File: config.mk
export PLATFORM = asap7
export DESIGN_NAME = e203_exu_oitf_trk_flat
export DESIGN_NICKNAME = d
export VERILOG_FILES = /design/src/rtl/e203_exu_oitf_trk_pkg.sv /design/src/rtl/e203_exu_oitf_trk_if.sv /design/src/rtl/e203_exu_oitf_ptr.sv /design/src/rtl/e203_exu_oitf_trk.sv /design/src/flat_wrapper.sv
export SDC_FILE = /design/constraint.sdc
export NUM_CORES = 1
export LEC_CHECK = 0
export BUFFER_PORTS_ARGS = -buffer_cell BUFx2_ASAP7_75t_R
export CORE_ASPECT_RATIO = 0.5
export CORE_MARGIN = 1
export CORE_UTILIZATION = 60
export CORNER = TC
export CTS_CLUSTER_DIAMETER = 5
export DETAILED_ROUTE_END_ITERATION = 16
export MAX_ROUTING_LAYER = M5
export PLACE_DENSITY = 0.87
export REMOVE_ABC_BUFFERS = 1
export SLEW_MARGIN = 20
export SYNTH_ARGS = -nofsm -noshare
export SYNTH_HDL_FRONTEND = slang
export SYNTH_SLANG_ARGS = --single-unit
export TNS_END_PERCENT = 10
File: constraint.sdc
# times in ps, capacitances in fF
create_clock -name clk -period 440 [get_ports clk]
set_clock_uncertainty 5 [all_clocks]
set_input_delay 22 -clock clk [delete_from_list [all_inputs] [get_ports clk]]
set_output_delay 22 -clock clk [all_outputs]
set_load 0.5 [all_outputs]
File: src/rtl/e203_exu_oitf_trk_pkg.sv
// Shared widths and entry layout for the outstanding instruction track FIFO.
// Widths follow the core configuration values.
package e203_exu_oitf_trk_pkg;

  localparam int RFIDX_W = 5;

  localparam int PC_W = 32;

  // ITAG width for a given depth; a depth of 1 still needs one tag bit.
  function automatic int itag_width(input int depth);
    return (depth > 1) ? $clog2(depth) : 1;
  endfunction

  // One tracked long-pipe instruction.
  typedef struct packed {
    logic [RFIDX_W-1:0] rdidx;
    logic               rdwen;
    logic [PC_W-1:0]    pc;
  } oitf_entry_t;

endpackage

File: src/rtl/e203_exu_oitf_trk_if.sv
// Dispatch / write-back side bundle of the OITF.
// The slave modport is the FIFO itself; master is dispatch plus the retire arbiter.
interface e203_exu_oitf_trk_if
  import e203_exu_oitf_trk_pkg::*;
#(
  parameter int DEPTH = 2
);
  localparam int ITAG_W = itag_width(DEPTH);

  logic               dis_ena;
  logic               dis_ready;
  logic [ITAG_W-1:0]  dis_ptr;
  logic [RFIDX_W-1:0] dis_rdidx;
  logic               dis_rdwen;
  logic [PC_W-1:0]    dis_pc;
  logic               dis_rs1en;
  logic               dis_rs2en;
  logic [RFIDX_W-1:0] dis_rs1idx;
  logic [RFIDX_W-1:0] dis_rs2idx;
  logic               oitfrd_match_disrs1;
  logic               oitfrd_match_disrs2;
  logic               oitfrd_match_disrd;
  logic               ret_ena;
  logic [ITAG_W-1:0]  ret_ptr;
  logic [RFIDX_W-1:0] ret_rdidx;
  logic               ret_rdwen;
  logic [PC_W-1:0]    ret_pc;
  logic               oitf_empty;
  logic               oitf_full;

  modport master (
    output dis_ena, dis_rdidx, dis_rdwen, dis_pc,
    output dis_rs1en, dis_rs2en, dis_rs1idx, dis_rs2idx,
    output ret_ena,
    input  dis_ready, dis_ptr,
    input  oitfrd_match_disrs1, oitfrd_match_disrs2, oitfrd_match_disrd,
    input  ret_ptr, ret_rdidx, ret_rdwen, ret_pc,
    input  oitf_empty, oitf_full
  );

  modport slave (
    input  dis_ena, dis_rdidx, dis_rdwen, dis_pc,
    input  dis_rs1en, dis_rs2en, dis_rs1idx, dis_rs2idx,
    input  ret_ena,
    output dis_ready, dis_ptr,
    output oitfrd_match_disrs1, oitfrd_match_disrs2, oitfrd_match_disrd,
    output ret_ptr, ret_rdidx, ret_rdwen, ret_pc,
    output oitf_empty, oitf_full
  );

endinterface

File: src/rtl/e203_exu_oitf_ptr.sv
// Pointer with wrap flag; the flag distinguishes full from empty when the
// write and read pointers coincide.
module e203_exu_oitf_ptr #(
  parameter int DEPTH  = 2,
  parameter int ITAG_W = 1
) (
  input  logic              clk,
  input  logic              rst,
  input  logic              inc,
  output logic [ITAG_W-1:0] ptr,
  output logic              flag
);

  logic [ITAG_W-1:0] ptr_r;
  logic              flag_r;

  // Advance modulo DEPTH, toggling the wrap flag on the DEPTH-1 -> 0 step.
  always_ff @(posedge clk) begin
    if (rst) begin
      ptr_r  <= '0;
      flag_r <= 1'b0;
    end else if (inc) begin
      if (ptr_r == ITAG_W'(DEPTH - 1)) begin
        ptr_r  <= '0;
        flag_r <= ~flag_r;
      end else begin
        ptr_r  <= ptr_r + ITAG_W'(1);
      end
    end
  end

  assign ptr  = ptr_r;
  assign flag = flag_r;

endmodule

File: src/rtl/e203_exu_oitf_trk.sv
// Outstanding Instruction Track FIFO: tracks long-pipe instructions from
// dispatch until in-order write-back, and flags RAW/WAW hazards for dispatch.
module e203_exu_oitf_trk
  import e203_exu_oitf_trk_pkg::*;
#(
  parameter int DEPTH = 2
) (
  input  logic                  clk,
  input  logic                  rst,
  e203_exu_oitf_trk_if.slave    bus
);

  localparam int ITAG_W = itag_width(DEPTH);

  logic [ITAG_W-1:0] wptr_s;
  logic [ITAG_W-1:0] rptr_s;
  logic              wflag_s;
  logic              rflag_s;
  logic              empty_s;
  logic              full_s;
  logic              alloc_s;
  logic              retire_s;
  logic [DEPTH-1:0]  valid_r;
  logic [DEPTH-1:0]  valid_nxt_s;
  oitf_entry_t       entries_r [DEPTH];
  oitf_entry_t       new_entry_s;
  oitf_entry_t       head_s;
  logic              hit_rs1_s;
  logic              hit_rs2_s;
  logic              hit_rd_s;

  // Status comes from registered pointers only; no path from the enables.
  assign empty_s  = (wptr_s == rptr_s) & (wflag_s == rflag_s);
  assign full_s   = (wptr_s == rptr_s) & (wflag_s != rflag_s);
  assign alloc_s  = bus.dis_ena & ~full_s;
  assign retire_s = bus.ret_ena & ~empty_s;

  e203_exu_oitf_ptr #(.DEPTH(DEPTH), .ITAG_W(ITAG_W)) u_wptr (
    .clk  (clk),
    .rst  (rst),
    .inc  (alloc_s),
    .ptr  (wptr_s),
    .flag (wflag_s)
  );

  e203_exu_oitf_ptr #(.DEPTH(DEPTH), .ITAG_W(ITAG_W)) u_rptr (
    .clk  (clk),
    .rst  (rst),
    .inc  (retire_s),
    .ptr  (rptr_s),
    .flag (rflag_s)
  );

  assign new_entry_s.rdidx = bus.dis_rdidx;
  assign new_entry_s.rdwen = bus.dis_rdwen;
  assign new_entry_s.pc    = bus.dis_pc;

  // Next valid vector: set the allocated slot, clear the retired slot.
  // Both cannot target the same slot since that needs full and empty at once.
  always_comb begin
    valid_nxt_s = valid_r;
    for (int i = 0; i < DEPTH; i++) begin
      if (alloc_s && (wptr_s == ITAG_W'(i))) begin
        valid_nxt_s[i] = 1'b1;
      end else if (retire_s && (rptr_s == ITAG_W'(i))) begin
        valid_nxt_s[i] = 1'b0;
      end else begin
        valid_nxt_s[i] = valid_r[i];
      end
    end
  end

  // Valid bits are the only per-entry state cleared by reset.
  always_ff @(posedge clk) begin
    if (rst) begin
      valid_r <= '0;
    end else begin
      valid_r <= valid_nxt_s;
    end
  end

  // Payload storage; contents are meaningless while the slot is invalid.
  always_ff @(posedge clk) begin
    if (alloc_s) begin
      entries_r[wptr_s] <= new_entry_s;
    end
  end

  // Hazard compare against every live entry that writes rd. An entry retiring
  // this cycle still matches, which is safe; a same-cycle allocation does not.
  always_comb begin
    hit_rs1_s = 1'b0;
    hit_rs2_s = 1'b0;
    hit_rd_s  = 1'b0;
    for (int i = 0; i < DEPTH; i++) begin
      hit_rs1_s = hit_rs1_s | (valid_r[i] & entries_r[i].rdwen & (entries_r[i].rdidx == bus.dis_rs1idx));
      hit_rs2_s = hit_rs2_s | (valid_r[i] & entries_r[i].rdwen & (entries_r[i].rdidx == bus.dis_rs2idx));
      hit_rd_s  = hit_rd_s  | (valid_r[i] & entries_r[i].rdwen & (entries_r[i].rdidx == bus.dis_rdidx));
    end
  end

  assign head_s = entries_r[rptr_s];

  assign bus.dis_ready           = ~full_s;
  assign bus.dis_ptr             = wptr_s;
  assign bus.ret_ptr             = rptr_s;
  assign bus.ret_rdidx           = head_s.rdidx;
  assign bus.ret_rdwen           = head_s.rdwen;
  assign bus.ret_pc              = head_s.pc;
  assign bus.oitf_empty          = empty_s;
  assign bus.oitf_full           = full_s;
  assign bus.oitfrd_match_disrs1 = bus.dis_rs1en & hit_rs1_s;
  assign bus.oitfrd_match_disrs2 = bus.dis_rs2en & hit_rs2_s;
  assign bus.oitfrd_match_disrd  = bus.dis_rdwen & hit_rd_s;

endmodule

File: src/flat_wrapper.sv
// flat-port wrapper written by rule: the top's interface ports become plain ports
module e203_exu_oitf_trk_flat import e203_exu_oitf_trk_pkg::*;
#(
  parameter int DEPTH = 2
)
  (clk, rst, bus_dis_ena, bus_dis_rdidx, bus_dis_rdwen, bus_dis_pc, bus_dis_rs1en, bus_dis_rs2en, bus_dis_rs1idx, bus_dis_rs2idx, bus_ret_ena, bus_dis_ready, bus_dis_ptr, bus_oitfrd_match_disrs1, bus_oitfrd_match_disrs2, bus_oitfrd_match_disrd, bus_ret_ptr, bus_ret_rdidx, bus_ret_rdwen, bus_ret_pc, bus_oitf_empty, bus_oitf_full);
  e203_exu_oitf_trk_if #(.DEPTH(DEPTH)) bus_i ();
  input  logic clk;
  input  logic rst;
  input wire logic [$bits(bus_i.dis_ena)-1:0] bus_dis_ena;
  input wire logic [$bits(bus_i.dis_rdidx)-1:0] bus_dis_rdidx;
  input wire logic [$bits(bus_i.dis_rdwen)-1:0] bus_dis_rdwen;
  input wire logic [$bits(bus_i.dis_pc)-1:0] bus_dis_pc;
  input wire logic [$bits(bus_i.dis_rs1en)-1:0] bus_dis_rs1en;
  input wire logic [$bits(bus_i.dis_rs2en)-1:0] bus_dis_rs2en;
  input wire logic [$bits(bus_i.dis_rs1idx)-1:0] bus_dis_rs1idx;
  input wire logic [$bits(bus_i.dis_rs2idx)-1:0] bus_dis_rs2idx;
  input wire logic [$bits(bus_i.ret_ena)-1:0] bus_ret_ena;
  output wire logic [$bits(bus_i.dis_ready)-1:0] bus_dis_ready;
  output wire logic [$bits(bus_i.dis_ptr)-1:0] bus_dis_ptr;
  output wire logic [$bits(bus_i.oitfrd_match_disrs1)-1:0] bus_oitfrd_match_disrs1;
  output wire logic [$bits(bus_i.oitfrd_match_disrs2)-1:0] bus_oitfrd_match_disrs2;
  output wire logic [$bits(bus_i.oitfrd_match_disrd)-1:0] bus_oitfrd_match_disrd;
  output wire logic [$bits(bus_i.ret_ptr)-1:0] bus_ret_ptr;
  output wire logic [$bits(bus_i.ret_rdidx)-1:0] bus_ret_rdidx;
  output wire logic [$bits(bus_i.ret_rdwen)-1:0] bus_ret_rdwen;
  output wire logic [$bits(bus_i.ret_pc)-1:0] bus_ret_pc;
  output wire logic [$bits(bus_i.oitf_empty)-1:0] bus_oitf_empty;
  output wire logic [$bits(bus_i.oitf_full)-1:0] bus_oitf_full;
  assign bus_i.dis_ena = bus_dis_ena;
  assign bus_i.dis_rdidx = bus_dis_rdidx;
  assign bus_i.dis_rdwen = bus_dis_rdwen;
  assign bus_i.dis_pc = bus_dis_pc;
  assign bus_i.dis_rs1en = bus_dis_rs1en;
  assign bus_i.dis_rs2en = bus_dis_rs2en;
  assign bus_i.dis_rs1idx = bus_dis_rs1idx;
  assign bus_i.dis_rs2idx = bus_dis_rs2idx;
  assign bus_i.ret_ena = bus_ret_ena;
  assign bus_dis_ready = bus_i.dis_ready;
  assign bus_dis_ptr = bus_i.dis_ptr;
  assign bus_oitfrd_match_disrs1 = bus_i.oitfrd_match_disrs1;
  assign bus_oitfrd_match_disrs2 = bus_i.oitfrd_match_disrs2;
  assign bus_oitfrd_match_disrd = bus_i.oitfrd_match_disrd;
  assign bus_ret_ptr = bus_i.ret_ptr;
  assign bus_ret_rdidx = bus_i.ret_rdidx;
  assign bus_ret_rdwen = bus_i.ret_rdwen;
  assign bus_ret_pc = bus_i.ret_pc;
  assign bus_oitf_empty = bus_i.oitf_empty;
  assign bus_oitf_full = bus_i.oitf_full;
  e203_exu_oitf_trk #(.DEPTH(DEPTH)) u_core (.clk(clk), .rst(rst), .bus(bus_i));
endmodule
File: asap7_excerpts/config.mk
# Some lines of asap7/config.mk
# A value set with ?= is a default, which the design's own settings replace.
export DONT_USE_CELLS          = *x1p*_ASAP7* *xp*_ASAP7*
export DONT_USE_CELLS          += SDF* ICG*
export PLACE_DENSITY ?= 0.60
export MIN_ROUTING_LAYER       ?= M2
export MIN_CLK_ROUTING_LAYER   ?= M4
export MAX_ROUTING_LAYER       ?= M7
File: asap7_excerpts/tech.lef
# Some lines of asap7/lef/asap7_tech_1x_201209.lef
LAYER M2
  TYPE ROUTING ;
  DIRECTION HORIZONTAL ;
  WIDTH 0.018 ;
  PITCH 0.045 0.036 ;
END M2
LAYER M3
  TYPE ROUTING ;
  DIRECTION VERTICAL ;
  PITCH 0.036 ;
  WIDTH 0.018 ;
END M3
LAYER M4
  TYPE ROUTING ;
  DIRECTION HORIZONTAL ;
  PITCH 0.048 ;
  WIDTH 0.024 ;
END M4
LAYER M5
  TYPE ROUTING ;
  DIRECTION VERTICAL ;
  PITCH 0.048 ;
  WIDTH 0.024 ;
END M5
LAYER M6
  TYPE ROUTING ;
  DIRECTION HORIZONTAL ;
  PITCH 0.064 ;
  WIDTH 0.032 ;
END M6
LAYER M7
  TYPE ROUTING ;
  DIRECTION VERTICAL ;
  PITCH 0.064 ;
  WIDTH 0.032 ;
  TYPE ROUTING ;
  DIRECTION VERTICAL ;
END M7
# Some lines of asap7/lef/asap7sc7p5t_28_R_1x_220121a.lef
SITE asap7sc7p5t
  CLASS CORE ;
  SIZE 0.054 BY 0.270 ;
END asap7sc7p5t
File: asap7_excerpts/setRC.tcl
# Some lines of asap7/setRC.tcl
# Resistance in kohm and capacitance in fF, per um of wire. Final timing uses extracted values instead.
set_layer_rc -layer M2 -resistance 4.62311E-02 -capacitance 1.84542E-01
set_layer_rc -layer M3 -resistance 3.63251E-02 -capacitance 1.53955E-01
set_layer_rc -layer M4 -resistance 2.03083E-02 -capacitance 1.89434E-01
set_layer_rc -layer M5 -resistance 1.93005E-02 -capacitance 1.71593E-01
set_layer_rc -layer M6 -resistance 1.18619E-02 -capacitance 1.76146E-01
set_layer_rc -layer M7 -resistance 1.25311E-02 -capacitance 1.47030E-01
set_wire_rc -signal -resistance 3.23151E-02 -capacitance 1.73323E-01
set_wire_rc -clock -resistance 5.13971E-02 -capacitance 1.44549E-01
File: asap7_excerpts/cells.lib
/* Excerpt of the cell library that the flow read, with its values unchanged. It holds, for a
   selection of cell families, the type with the most total area after synthesis of run 1. Some
   cells of the worst setup path after synthesis of run 1 are included. Some of that path's arcs
   have their delay table, with only the index points near the path's slews and loads. Where several
   tables fit an arc's edges, the slowest sets its delay; tables that set no delay on this path are
   left out. All files have the units and conditions of the first. Other cells, attributes and
   tables are omitted. */
/* asap7/lib/NLDM/asap7sc7p5t_INVBUF_RVT_TT_nldm_220122.lib.gz */
library (asap7sc7p5t_INVBUF_RVT_TT_nldm_211120) {
  delay_model : table_lookup;
  capacitive_load_unit (1,ff);
  leakage_power_unit : "1pW";
  time_unit : "1ps";
  voltage_unit : "1V";
  nom_temperature : 25;
  nom_voltage : 0.7;
  operating_conditions (PVT_0P7V_25C) {
    process : 1;
    temperature : 25;
    voltage : 0.7;
  }
  lu_table_template (delay_template_7x7_x1) {
    variable_1 : input_net_transition;
    variable_2 : total_output_net_capacitance;
  }
  cell (BUFx2_ASAP7_75t_R) {
    area : 0.0729;
    pin (Y) {
      direction : output;
      function : "A";
      timing () {
        related_pin : "A";
        timing_sense : positive_unate;
        timing_type : combinational;
        cell_fall (delay_template_7x7_x1) {
          index_1 ("10, 20");
          index_2 ("2.88, 5.76, 11.52");
          values ( \
            "23.2247, 28.4881, 38.1668", \
            "26.8191, 32.0155, 41.7962" \
          );
        }
      }
    }
    pin (A) {
      direction : input;
      capacitance : 0.534279;
    }
  }
}
/* asap7/lib/NLDM/asap7sc7p5t_OA_RVT_TT_nldm_211120.lib.gz */
library (asap7sc7p5t_OA_RVT_TT_nldm_211120) {
  cell (OA21x2_ASAP7_75t_R) {
    area : 0.10206;
    leakage_power () {
      value : 177.822;
    }
    pin (Y) {
      direction : output;
      function : "(A1 * B) + (A2 * B)";
    }
    pin (A1) {
      direction : input;
      capacitance : 0.554684;
    }
    pin (A2) {
      direction : input;
      capacitance : 0.584891;
    }
    pin (B) {
      direction : input;
      capacitance : 0.572654;
    }
  }
}
/* asap7/lib/NLDM/asap7sc7p5t_SEQ_RVT_TT_nldm_220123.lib */
library (asap7sc7p5t_SEQ_RVT_TT_nldm_220123) {
  lu_table_template (delay_template_7x7) {
    variable_1 : input_net_transition;
    variable_2 : total_output_net_capacitance;
  }
  cell (DFFHQNx1_ASAP7_75t_R) {
    area : 0.2916;
    leakage_power () {
      value : 229.737;
    }
    pin (QN) {
      direction : output;
      function : "IQN";
      timing () {
        related_pin : "CLK";
        timing_sense : non_unate;
        timing_type : rising_edge;
        cell_fall (delay_template_7x7) {
          index_1 ("5, 10");
          index_2 ("5.76, 11.52, 23.04");
          values ( \
            "71.3712, 92.0028, 130.155", \
            "73.1098, 93.7363, 131.906" \
          );
        }
      }
    }
    pin (CLK) {
      direction : input;
      capacitance : 0.474736;
    }
    pin (D) {
      direction : input;
      capacitance : 0.558822;
    }
    ff (IQN,IQNN) {
      clocked_on : "CLK";
      next_state : "!D";
    }
  }
}
/* asap7/lib/NLDM/asap7sc7p5t_SIMPLE_RVT_TT_nldm_211120.lib.gz */
library (asap7sc7p5t_SIMPLE_RVT_TT_nldm_211120) {
  lu_table_template (delay_template_7x7_x1) {
    variable_1 : input_net_transition;
    variable_2 : total_output_net_capacitance;
  }
  cell (NAND2x1_ASAP7_75t_R) {
    area : 0.08748;
    leakage_power () {
      value : 91.2355;
    }
    pin (Y) {
      direction : output;
      function : "(!A) + (!B)";
      timing () {
        related_pin : "B";
        timing_sense : negative_unate;
        timing_type : combinational;
        cell_rise (delay_template_7x7_x1) {
          index_1 ("20, 40");
          index_2 ("0.72, 1.44");
          values ( \
            "13.3084, 16.7799", \
            "17.7759, 22.5123" \
          );
        }
      }
    }
    pin (A) {
      direction : input;
      capacitance : 0.990183;
    }
    pin (B) {
      direction : input;
      capacitance : 0.990331;
    }
  }
  cell (XOR2x1_ASAP7_75t_R) {
    area : 0.17496;
    pin (Y) {
      direction : output;
      function : "(A * !B) + (!A * B)";
      timing () {
        related_pin : "B";
        timing_sense : positive_unate;
        timing_type : combinational;
        when : "!A";
        cell_fall (delay_template_7x7_x1) {
          index_1 ("40, 80");
          index_2 ("0.72, 1.44, 2.88");
          values ( \
            "32.6048, 34.7046, 37.9781", \
            "41.3836, 43.5247, 47.0368" \
          );
        }
      }
    }
    pin (A) {
      direction : input;
      capacitance : 1.519;
    }
    pin (B) {
      direction : input;
      capacitance : 1.52258;
    }
  }
}
== Cells and area after synthesis of run 1, for the excerpt's cell types ==
{| class="wikitable"
|+ Cells by type
! library cell !! count !! area of all instances (µm²)
|-
| DFFHQNx1 || 83 || 24.203
|-
| OA21x2 || 81 || 8.267
|-
| NAND2x1 || 80 || 6.998
|-
| BUFx2 || 17 || 1.239
|-
| XOR2x1 || 1 || 0.175
|-
| other types (26) || 204 || 19.989
|-
| all cells || 466 || 60.872
|}

== Slew, load and delay along the worst setup path after synthesis of run 1 ==
No wires, ideal clock.

* Path kind: register to register
* Launch clock arrival: 0.0 ps

{| class="wikitable"
|+ Arc by arc
! library cell !! arc !! transitions !! input transition (ps) !! output load (fF) !! arc delay (ps)
|-
| DFFHQNx1 || CLK->QN || rise->fall || 0.0 || 5.83 || 69.9
|-
| XOR2x1 || B->Y || fall->fall || 53.6 || 2.36 || 39.8
|-
| AO211x2 || A2->Y || fall->fall || 31.2 || 4.06 || 35.3
|-
| BUFx2 || A->Y || fall->fall || 19.6 || 9.90 || 38.9
|-
| NAND2x1 || B->Y || fall->rise || 37.2 || 0.57 || 16.2
|-
| OA21x2 || B->Y || rise->rise || 17.1 || 0.56 || 22.3
|}

* Arrival time: 222.4 ps
* Data required time: 417.5 ps
* Setup slack: 195.1 ps

==> results of run 1 <==
[timing repair]
| item | CTS | global route |
|---|---|---|
| hold buffers | 81 | 3 |
| resized for setup | 0 | 0 |
| hold endpoints to repair | 83 | 3 |
[final cells by class]
type | instances | area [um^2]
inverters | 47 | 2.08
clock inverters | 2 | 0.175
well taps | 52 | 1.52
repair buffers | 189 | 14.0
multi-input cells | 303 | 30.8
flip-flops and latches | 83 | 24.2
clock buffers | 14 | 1.63
fillers | 520 | 25.2
[state kept, by name, indices dropped and copies added (netlist names), named ones only]
register / flops
u_core.entries_r: 76
u_core.u_rptr.flag: 1
u_core.u_wptr.flag: 1
u_core.u_rptr.ptr: 1
u_core.u_wptr.ptr: 1
u_core.valid_r: 2
[worst paths after layout]
check	from	to	slack (ps)	cells after the start
max reg2reg	u_core.u_wptr.flag	u_core.entries_r[1][29]	128	4
max	u_core.entries_r[0][33]	bus_oitfrd_match_disrd	128	5
min	bus_dis_rdidx[0]	u_core.entries_r[0][33]	4	3
min reg2reg	u_core.entries_r[1][11]	u_core.entries_r[1][11]	61	2
[metal layers]
layer | vias up | track usage | part of all wire
M4 | 69 | 0.0336 | 0.070
M3 | 190 | 0.191 | 0.50
M7 | - | - | 0
M2 | 2260 | 0.184 | 0.38
M5 | 0 | 0.0350 | 0.045
M1 | 1831 | - | -
M6 | 0 | - | 0
[stage by stage]
step | utilization | area, um^2 | instances
floorplan | - | 57.1 | 433
global placement | 0.668 | 66.6 | 590
detailed placement | 0.668 | 66.6 | 590
CTS | 0.745 | 74.3 | 687
global route | 0.747 | 74.5 | 690
finish | 0.747 | 74.5 | 690
[cell usage in the layout, fill, tap and decap left out, types with 9 or more instances in the layout]
cell and instances:
NOR2x1 42, DFFHQNx1 82, BUFx2 184, INVx1 46
AO21x2 29, BUFx4 9, OA21x2 81, AO21x1 14
NAND2x1 80, XOR2x2 21
[power by group through the flow]
stage | clock network, W | registers, W | logic (W)
final | 0.000142 | 0.000376 | 0.000312
after global routing | 0.000151 | 0.000379 | 0.000329
after CTS | 0.000145 | 0.000375 | 0.000312
after detailed placement | 0 | 0.000384 | 0.000300
after global placement | 0 | 0.000384 | 0.000296
after floorplan | 0 | 0.000388 | 0.000225
[worst max-delay path: stages, from the launching register on]
cell and delay, ps:
DFFHQNx1 80, XOR2x2 45, AND4x1 31, AND4x1 31, AO21x1 17, BUFx2 18
[cells by family after synthesis]
logic type | Yosys count | synth area share
buffers and inverters | 80 | 0.0958
AO/OA/AOI/OAI | 138 | 0.235
flip-flops | 83 | 0.398
XOR/XNOR | 25 | 0.0663
AND/OR/NAND/NOR | 140 | 0.205
==> out/results.txt, run 1 <==
CTS tree -> built
PD cells -> 11100 mW/mm^2
Setup TNS -> 0 ps
Io pins -> 100
Clk sink count -> 83
Slew @ Worst Pin -> 158 ps
Critical Path Sink Type -> output pin
Wl on M2 -> 415 um
Area delta synth->final -> 22.4%
Worst-Skew Late Latency -> 63 ps
Area fraction of the dominant cell type after synthesis -> 0.398
CP Launch Type -> flip-flop
Fmax -> 3.20 GHz
Vias in the first global route -> 4248
Post-Syn Area -> 60.9 um^2
Post-synth top flop -> DFFHQNx1
Post-synth ARST share -> 0
GRT Residual Overflow -> 0
Reg clk slew, reported paths -> 23 ps
Psw -> 0.000246 W
M4 routed WL -> 75 um
Clk buf depth -> 2
Die H -> 9.12 um
Yosys warning count -> 1
Status -> completed
RSZ-0062 raised after global routing -> false
Worst vdd ir -> 3.08 mV
Net Sw Frac -> 0.297
Setup ws final -> 128 ps
Clock share of power -> 0.172
Die X-Extent -> 16.2 um
Ratio of cells with drive above 1 in the final layout -> 0.549
Via-to-Cell Ratio -> 6.30
GRT Total Usage -> 0.118
Starting Density -> 0.611
Syn_area_per_cell -> 0.131 um^2
Pleak -> 60.8 nW
Hpwl dp -> 733 um
Synth Register Bits -> 83
Root Buffer -> BUFx4
Synth area leader -> DFFHQNx1
Synth cell count leaders -> 83 x DFFHQNx1, 81 x OA21x2, 80 x NAND2x1, 46 x INVx1, 42 x NOR2x1
Comb pwr share -> 0.376
Cell variety after synth -> 31
Antenna-violating nets left -> 0
Crit path required time -> 413 ps
Hold WC Path Type -> in2reg
Largest cells by area after synthesis -> DFFHQNx1 40%, OA21x2 14%, NAND2x1 11%
First-pass GRT wire length -> 1790 um
M3 WL -> 538 um
IO buf count -> 99
Largest net degree at the start of global routing -> 47
Crit path arrival time -> 285 ps
Final Power -> 0.000830 W
Crit path max fanout -> 7
Detailed Route WL -> 1080 um
Row count -> 26
Internal -> 0.000584 W
Minimum clock period -> 312 ps
Endpoints failing setup -> 0
Post-Syn Instances -> 466
Worst slew margin -> 0.506
DR iter-0 viols -> 61
Seq pwr share -> 0.452
Layout Nets -> 687
RD Place Congestion -> 0.584
Endpoints failing hold -> 0
N_diodes -> 0
CTS buffer count -> 9
Register area share after synthesis -> 0.398
Worst slack, placed -> 131 ps
Router iterations before antenna repair -> 2
Depth of the CTS H-tree -> 3
Maxcap violations -> 0
Hold slack -> 4.11 ps
Total die area -> 148 um^2
Period utilization -> 0.709
DRC violations left -> 0
Pins Over Slew Limit -> 0
Setup CP Type -> reg2out
Postcts setup bufs -> 0
Vias -> 4350
Most common cell in the netlist -> DFFHQNx1
Core area -> 99.7 um^2
Post-DR wirelength/cell -> 1.56 um
Power figures use the tool's default switching activity.
==> inputs of run 2 (changes only) <==
Settings changed: CORE_UTILIZATION 60 to 56, PLACE_DENSITY 0.87 to 0.82.
Clock period 440 ps to 290 ps, I/O delays scaled along.
==> run 2 against run 1 <==
Compared with the run above:
- first-iteration DRC count unchanged
- sequential power increased by 49%
- sequential cell count unchanged
- routed wire length increased by 6.3%
- critical path depth unchanged
- power increased by 59%
- largest power group unchanged
- clock power increased by 56%
- final area increased by 6.6%
==> out/results.txt, run 2 (synthesis results as in run 1) <==
DRC violations left -> 0
Layout Nets -> 744
CP Launch Type -> flip-flop
Row count -> 27
Worst slack, placed -> 30.4 ps
Post-DR wirelength/cell -> 1.53 um
Crit path required time -> 271 ps
Die X-Extent -> 16.7 um
Io pins -> 100
Largest register FFs -> 76
RD Place Congestion -> 0.547
GRT Total Usage -> 0.116
Slowest stage cell, crit path -> DFFHQNx2
Core area -> 107 um^2
CTS tree -> built
Slowest stage delay, CP -> 73 ps
Setup ws final -> 0.774 ps
Ratio of cells with drive above 1 in the final layout -> 0.593
Pins Over Slew Limit -> 0
Number of fill cells -> 513
PD cells -> 16600 mW/mm^2
N_diodes -> 0
Die H -> 9.37 um
Minimum clock period -> 289 ps
Commonest non-fill, non-tap cell in the layout -> BUFx2
Area occupied by multi-input gates -> 30.8 um^2
DR iter-0 viols -> 61
Commonest cells after routing, fill and taps aside -> 222 x BUFx2, 81 x OA21x2, 80 x NAND2x1, 77 x DFFHQNx1, 46 x INVx1
Vias in the first global route -> 4231
Slew @ Worst Pin -> 92.1 ps
Final Power -> 0.00132 W
Starting Density -> 0.568
Crit path max fanout -> 4
Design area -> 79.4 um^2
RSZ-0062 raised after global routing -> true
Largest net degree at the start of global routing -> 51
Maxcap violations -> 0
Placement Cell Area -> 67.2 um^2
Period utilization -> 0.997
Worst slew margin -> 0.712
Endpoints failing setup -> 0
Worst-Skew Late Latency -> 63 ps
Pleak -> 66.9 nW
Crit path top cell by count -> AND4x1
First-pass GRT wire length -> 1850 um
Root Buffer -> BUFx4
Worst vdd ir -> 4.59 mV
CTS buffer count -> 9
CP Cell Sequence -> XOR2x2 -> AND4x1 -> AND4x1 -> AO21x1 -> BUFx2
Clk sink count -> 83
Setup CP Type -> reg2out
Crit path arrival time -> 270 ps
Via-to-Cell Ratio -> 6.21
Depth of the CTS H-tree -> 3
Area delta synth->final -> 30.5%
IO buf count -> 99
Total die area -> 157 um^2
Endpoints failing hold -> 0
Status -> completed
Critical Path Sink Type -> output pin
Hpwl dp -> 735 um
Router iterations before antenna repair -> 4
Fmax -> 3.46 GHz
Vias -> 4650
Antenna-violating nets left -> 0
GRT Residual Overflow -> 0
Setup TNS -> 0 ps
Reg clk slew, reported paths -> 26 ps
Storage cell area -> 24.3 um^2
Regs by FF count -> u_core.entries_r (76), u_core.valid_r (2)
Clk buf depth -> 2
Detailed Route WL -> 1150 um
Largest reg by FF count -> u_core.entries_r
Hold WC Path Type -> in2reg
-- run 2: changes by cell type in the layout (fill, tap and decap cells not counted), sizes merged --
| cell | before | now |
|---|---|---|
| BUF | 203 | 260 |
-- run 2: what timing repair did --
action                                 CTS  global route
setup endpoints to repair               13            35
hold buffers                            93            28
setup buffers                           14             2
cloned                                   0             0
resized for setup                        5             0
endpoints found under the hold margin   83            40
-- run 2: metal layers --
metal / track usage / vias up / routed length [um]
M1: - / 1947 / -
M2: 0.195 / 2422 / 442
M3: 0.179 / 214 / 576
M4: 0.0272 / 67 / 78
M5: 0.0328 / 0 / 50
M6: - / 0 / 0
M7: - / - / 0
-- run 2: power by group --
| part | switching (W) | leakage [nW] | internal, W |
|---|---|---|---|
| Combinational | 0.000198 | 45.3 | 0.000339 |
| Clock | 0.000112 | 2.34 | 0.000109 |
| Sequential | 0.0000759 | 19.2 | 0.000484 |
-- run 2: worst max-delay path: cells and delay by family, from the launching register on --
family                 cells  cell delay [ps]
AO/OA/AOI/OAI              1               17
XOR/XNOR                   1               40
buffers and inverters      1               17
flip-flops                 1               73
AND/OR/NAND/NOR            2               60
-- run 2: layout make-up --
| cell class | instances | share of cell area |
|---|---|---|
| clock buffers | 14 | 0.0211 |
| clock inverters | 2 | 0.00220 |
| multi-input cells | 303 | 0.388 |
| flip-flops and latches | 83 | 0.306 |
| well taps | 54 | 0.0198 |
| repair buffers | 246 | 0.236 |
| inverters | 47 | 0.0263 |
-- run 2: worst paths after layout --
check / from / depth (start not counted) / to / slack [ps]
hold reg to reg: u_core.entries_r[1][14] / 2 / u_core.entries_r[1][14] / 60
setup / recovery: u_core.entries_r[0][36] / 5 / bus_oitfrd_match_disrd / 0.8
hold / removal: bus_dis_pc[6] / 4 / u_core.entries_r[1][6] / 4
setup reg to reg: u_core.u_wptr.flag / 6 / u_core.entries_r[1][15] / 3
-- run 2: through the flow --
stage,utilization,instances,hold slack (ps)
floorplan,-,433,6.70
global placement,0.628,596,29.7
detailed placement,0.628,596,29.7
CTS,0.721,719,0.0175
global route,0.742,749,0.552
finish,0.742,749,4.40
==> inputs of run 3 (changes only) <==
Settings changed: CORE_UTILIZATION 56 to 45, PLACE_DENSITY 0.82 to 0.69.
==> run 3 against run 2 <==
Compared with the run above:
- the flow now finishes with violations (setup timing)
- sequential cell count stayed put
- global-route usage is 2.1 points lower
- clock power is 8% lower
- cell count is 2.0% higher
- count of clock-buffer cells in the layout is 2 lower
- sequential share of layout area is 0.30 points lower
- highest routed layer unchanged
- non-clock buffer count is 10 higher
- final area is 1.2% higher
- register-to-register slack better by 5 ps
- power hardly changed
- largest cell class unchanged
- via count is 1.2% lower
- die area is 20% higher
- critical path type unchanged
==> out/results.txt, run 3 (synthesis results as in run 1) <==
Die H -> 10.2 um
Critical Path Sink Type -> output pin
Number of fill cells -> 715
Vias -> 4594
IO buf count -> 99
Area delta synth->final -> 32.0%
Worst-Skew Late Latency -> 64 ps
Largest reg by FF count -> u_core.entries_r
RD Place Congestion -> 0.559
Placement Cell Area -> 67.3 um^2
Maxcap violations -> 0
N_diodes -> 0
Detailed Route WL -> 1140 um
M2 Usage GRT -> 0.151
Regs by FF count -> u_core.entries_r (76), u_core.valid_r (2)
Router iterations before antenna repair -> 4
Hpwl dp -> 747 um
M4 Use GR -> 0.0259
RSZ-0062 raised after global routing -> true
Violated checks -> setup timing
First-pass GRT wire length -> 1800 um
Setup ws final -> -3.19 ps
Hold WC Path Type -> in2reg
Endpoints failing setup -> 1
Hold slack -> 2.73 ps
Final Power -> 0.00132 W
Worst slew margin -> 0.662
Pleak -> 67.8 nW
Commonest non-fill, non-tap cell in the layout -> BUFx2
GRT Total Usage -> 0.0943
Row count -> 30
Period utilization -> 1.01
Finished Layout Cells -> 764
Setup CP Type -> reg2out
Minimum clock period -> 293 ps
Design area -> 80.3 um^2
Crit path required time -> 271 ps
CTS tree -> built
Via-to-Cell Ratio -> 6.01
DRC violations left -> 0
Ratio of cells with drive above 1 in the final layout -> 0.602
Layout Nets -> 754
Largest net degree at the start of global routing -> 77
Worst vdd ir -> 4.92 mV
Post-DR wirelength/cell -> 1.49 um
Core area -> 133 um^2
Fmax -> 3.41 GHz
Io pins -> 100
Root Buffer -> BUFx4
Gr busiest metal -> M2
Starting Density -> 0.458
Crit path max fanout -> 4
Largest register FFs -> 76
Status -> finished, violations left
Clk buf depth -> 2
Cells after DPL -> 602
Slew @ Worst Pin -> 108 ps
PD cells -> 16400 mW/mm^2
GRT M3 Usage -> 0.147
GRT Residual Overflow -> 0
Reg clk slew, reported paths -> 26 ps
Die X-Extent -> 18.4 um
CTS buffer count -> 9
Antenna-violating nets left -> 0
Crit path arrival time -> 274 ps
Depth of the CTS H-tree -> 3
Total die area -> 189 um^2
DR iter-0 viols -> 74
Commonest cells after routing, fill and taps aside -> 223 x BUFx2, 81 x OA21x2, 80 x NAND2x1, 74 x DFFHQNx1, 46 x INVx1
Vias in the first global route -> 4336
Pins Over Slew Limit -> 0
Clk sink count -> 83
Endpoints failing hold -> 0
CP Launch Type -> flip-flop
run 3: cell type report:
class / instances / area, um^2 / area share
multi-input combinational: 303 / 30.8 / 0.384
sequential: 83 / 24.3 / 0.303
timing repair buffer: 256 / 19.7 / 0.246
inverter: 47 / 2.08 / 0.0260
tap: 60 / 1.75 / 0.0218
clock buffer: 12 / 1.36 / 0.0169
clock inverter: 3 / 0.248 / 0.00309
run 3: final timing paths:
path | from | to | slack (ps) | cells past startpoint
max reg2reg | u_core.u_wptr.flag | u_core.entries_r[0][6] | 7 | 6
min | bus_dis_pc[30] | u_core.entries_r[0][30] | 3 | 4
min reg2reg | u_core.entries_r[1][29] | u_core.entries_r[1][29] | 60 | 2
max | u_core.entries_r[0][35] | bus_oitfrd_match_disrs2 | -3 | 5
run 3: per-stage QoR:
step	setup TNS, ps	util	setup WS [ps]
floorplan	-7152	-	-91.0
global placement	0	0.506	29.4
detailed placement	0	0.506	26.1
CTS	-6.46	0.589	-2.26
global route	-24.9	0.604	-12.1
finish	-3.19	0.604	-3.19
run 3: critical path, stage by stage, from the launching register on:
cell      delay [ps]
DFFHQNx2          74
XOR2x2            40
AND4x1            32
AND4x1            29
AO21x1            18
BUFx3             17
run 3: layer usage:
metal | vias to the layer above | part of all wire | routed length [um]
M1 | 1966 | - | -
M2 | 2364 | 0.40 | 459
M3 | 188 | 0.47 | 537
M4 | 76 | 0.063 | 72
M5 | 0 | 0.059 | 67
M6 | 0 | 0 | 0
M7 | - | 0 | 0
run 3: power breakdown:
part | total, W | internal (W) | switching [W]
clock network | 0.000204 | 0.0000878 | 0.000116
logic | 0.000555 | 0.000354 | 0.000201
registers | 0.000559 | 0.000484 | 0.0000744
total | 0.00132 | 0.000926 | 0.000391
run 3: what timing repair did:
item	CTS	global route
resized for setup	8	5
gates cloned	0	0
hold buffers	108	19
setup endpoints to repair	3	33
setup buffers	15	5
pin swaps	5	9
endpoints found under the hold margin	83	24
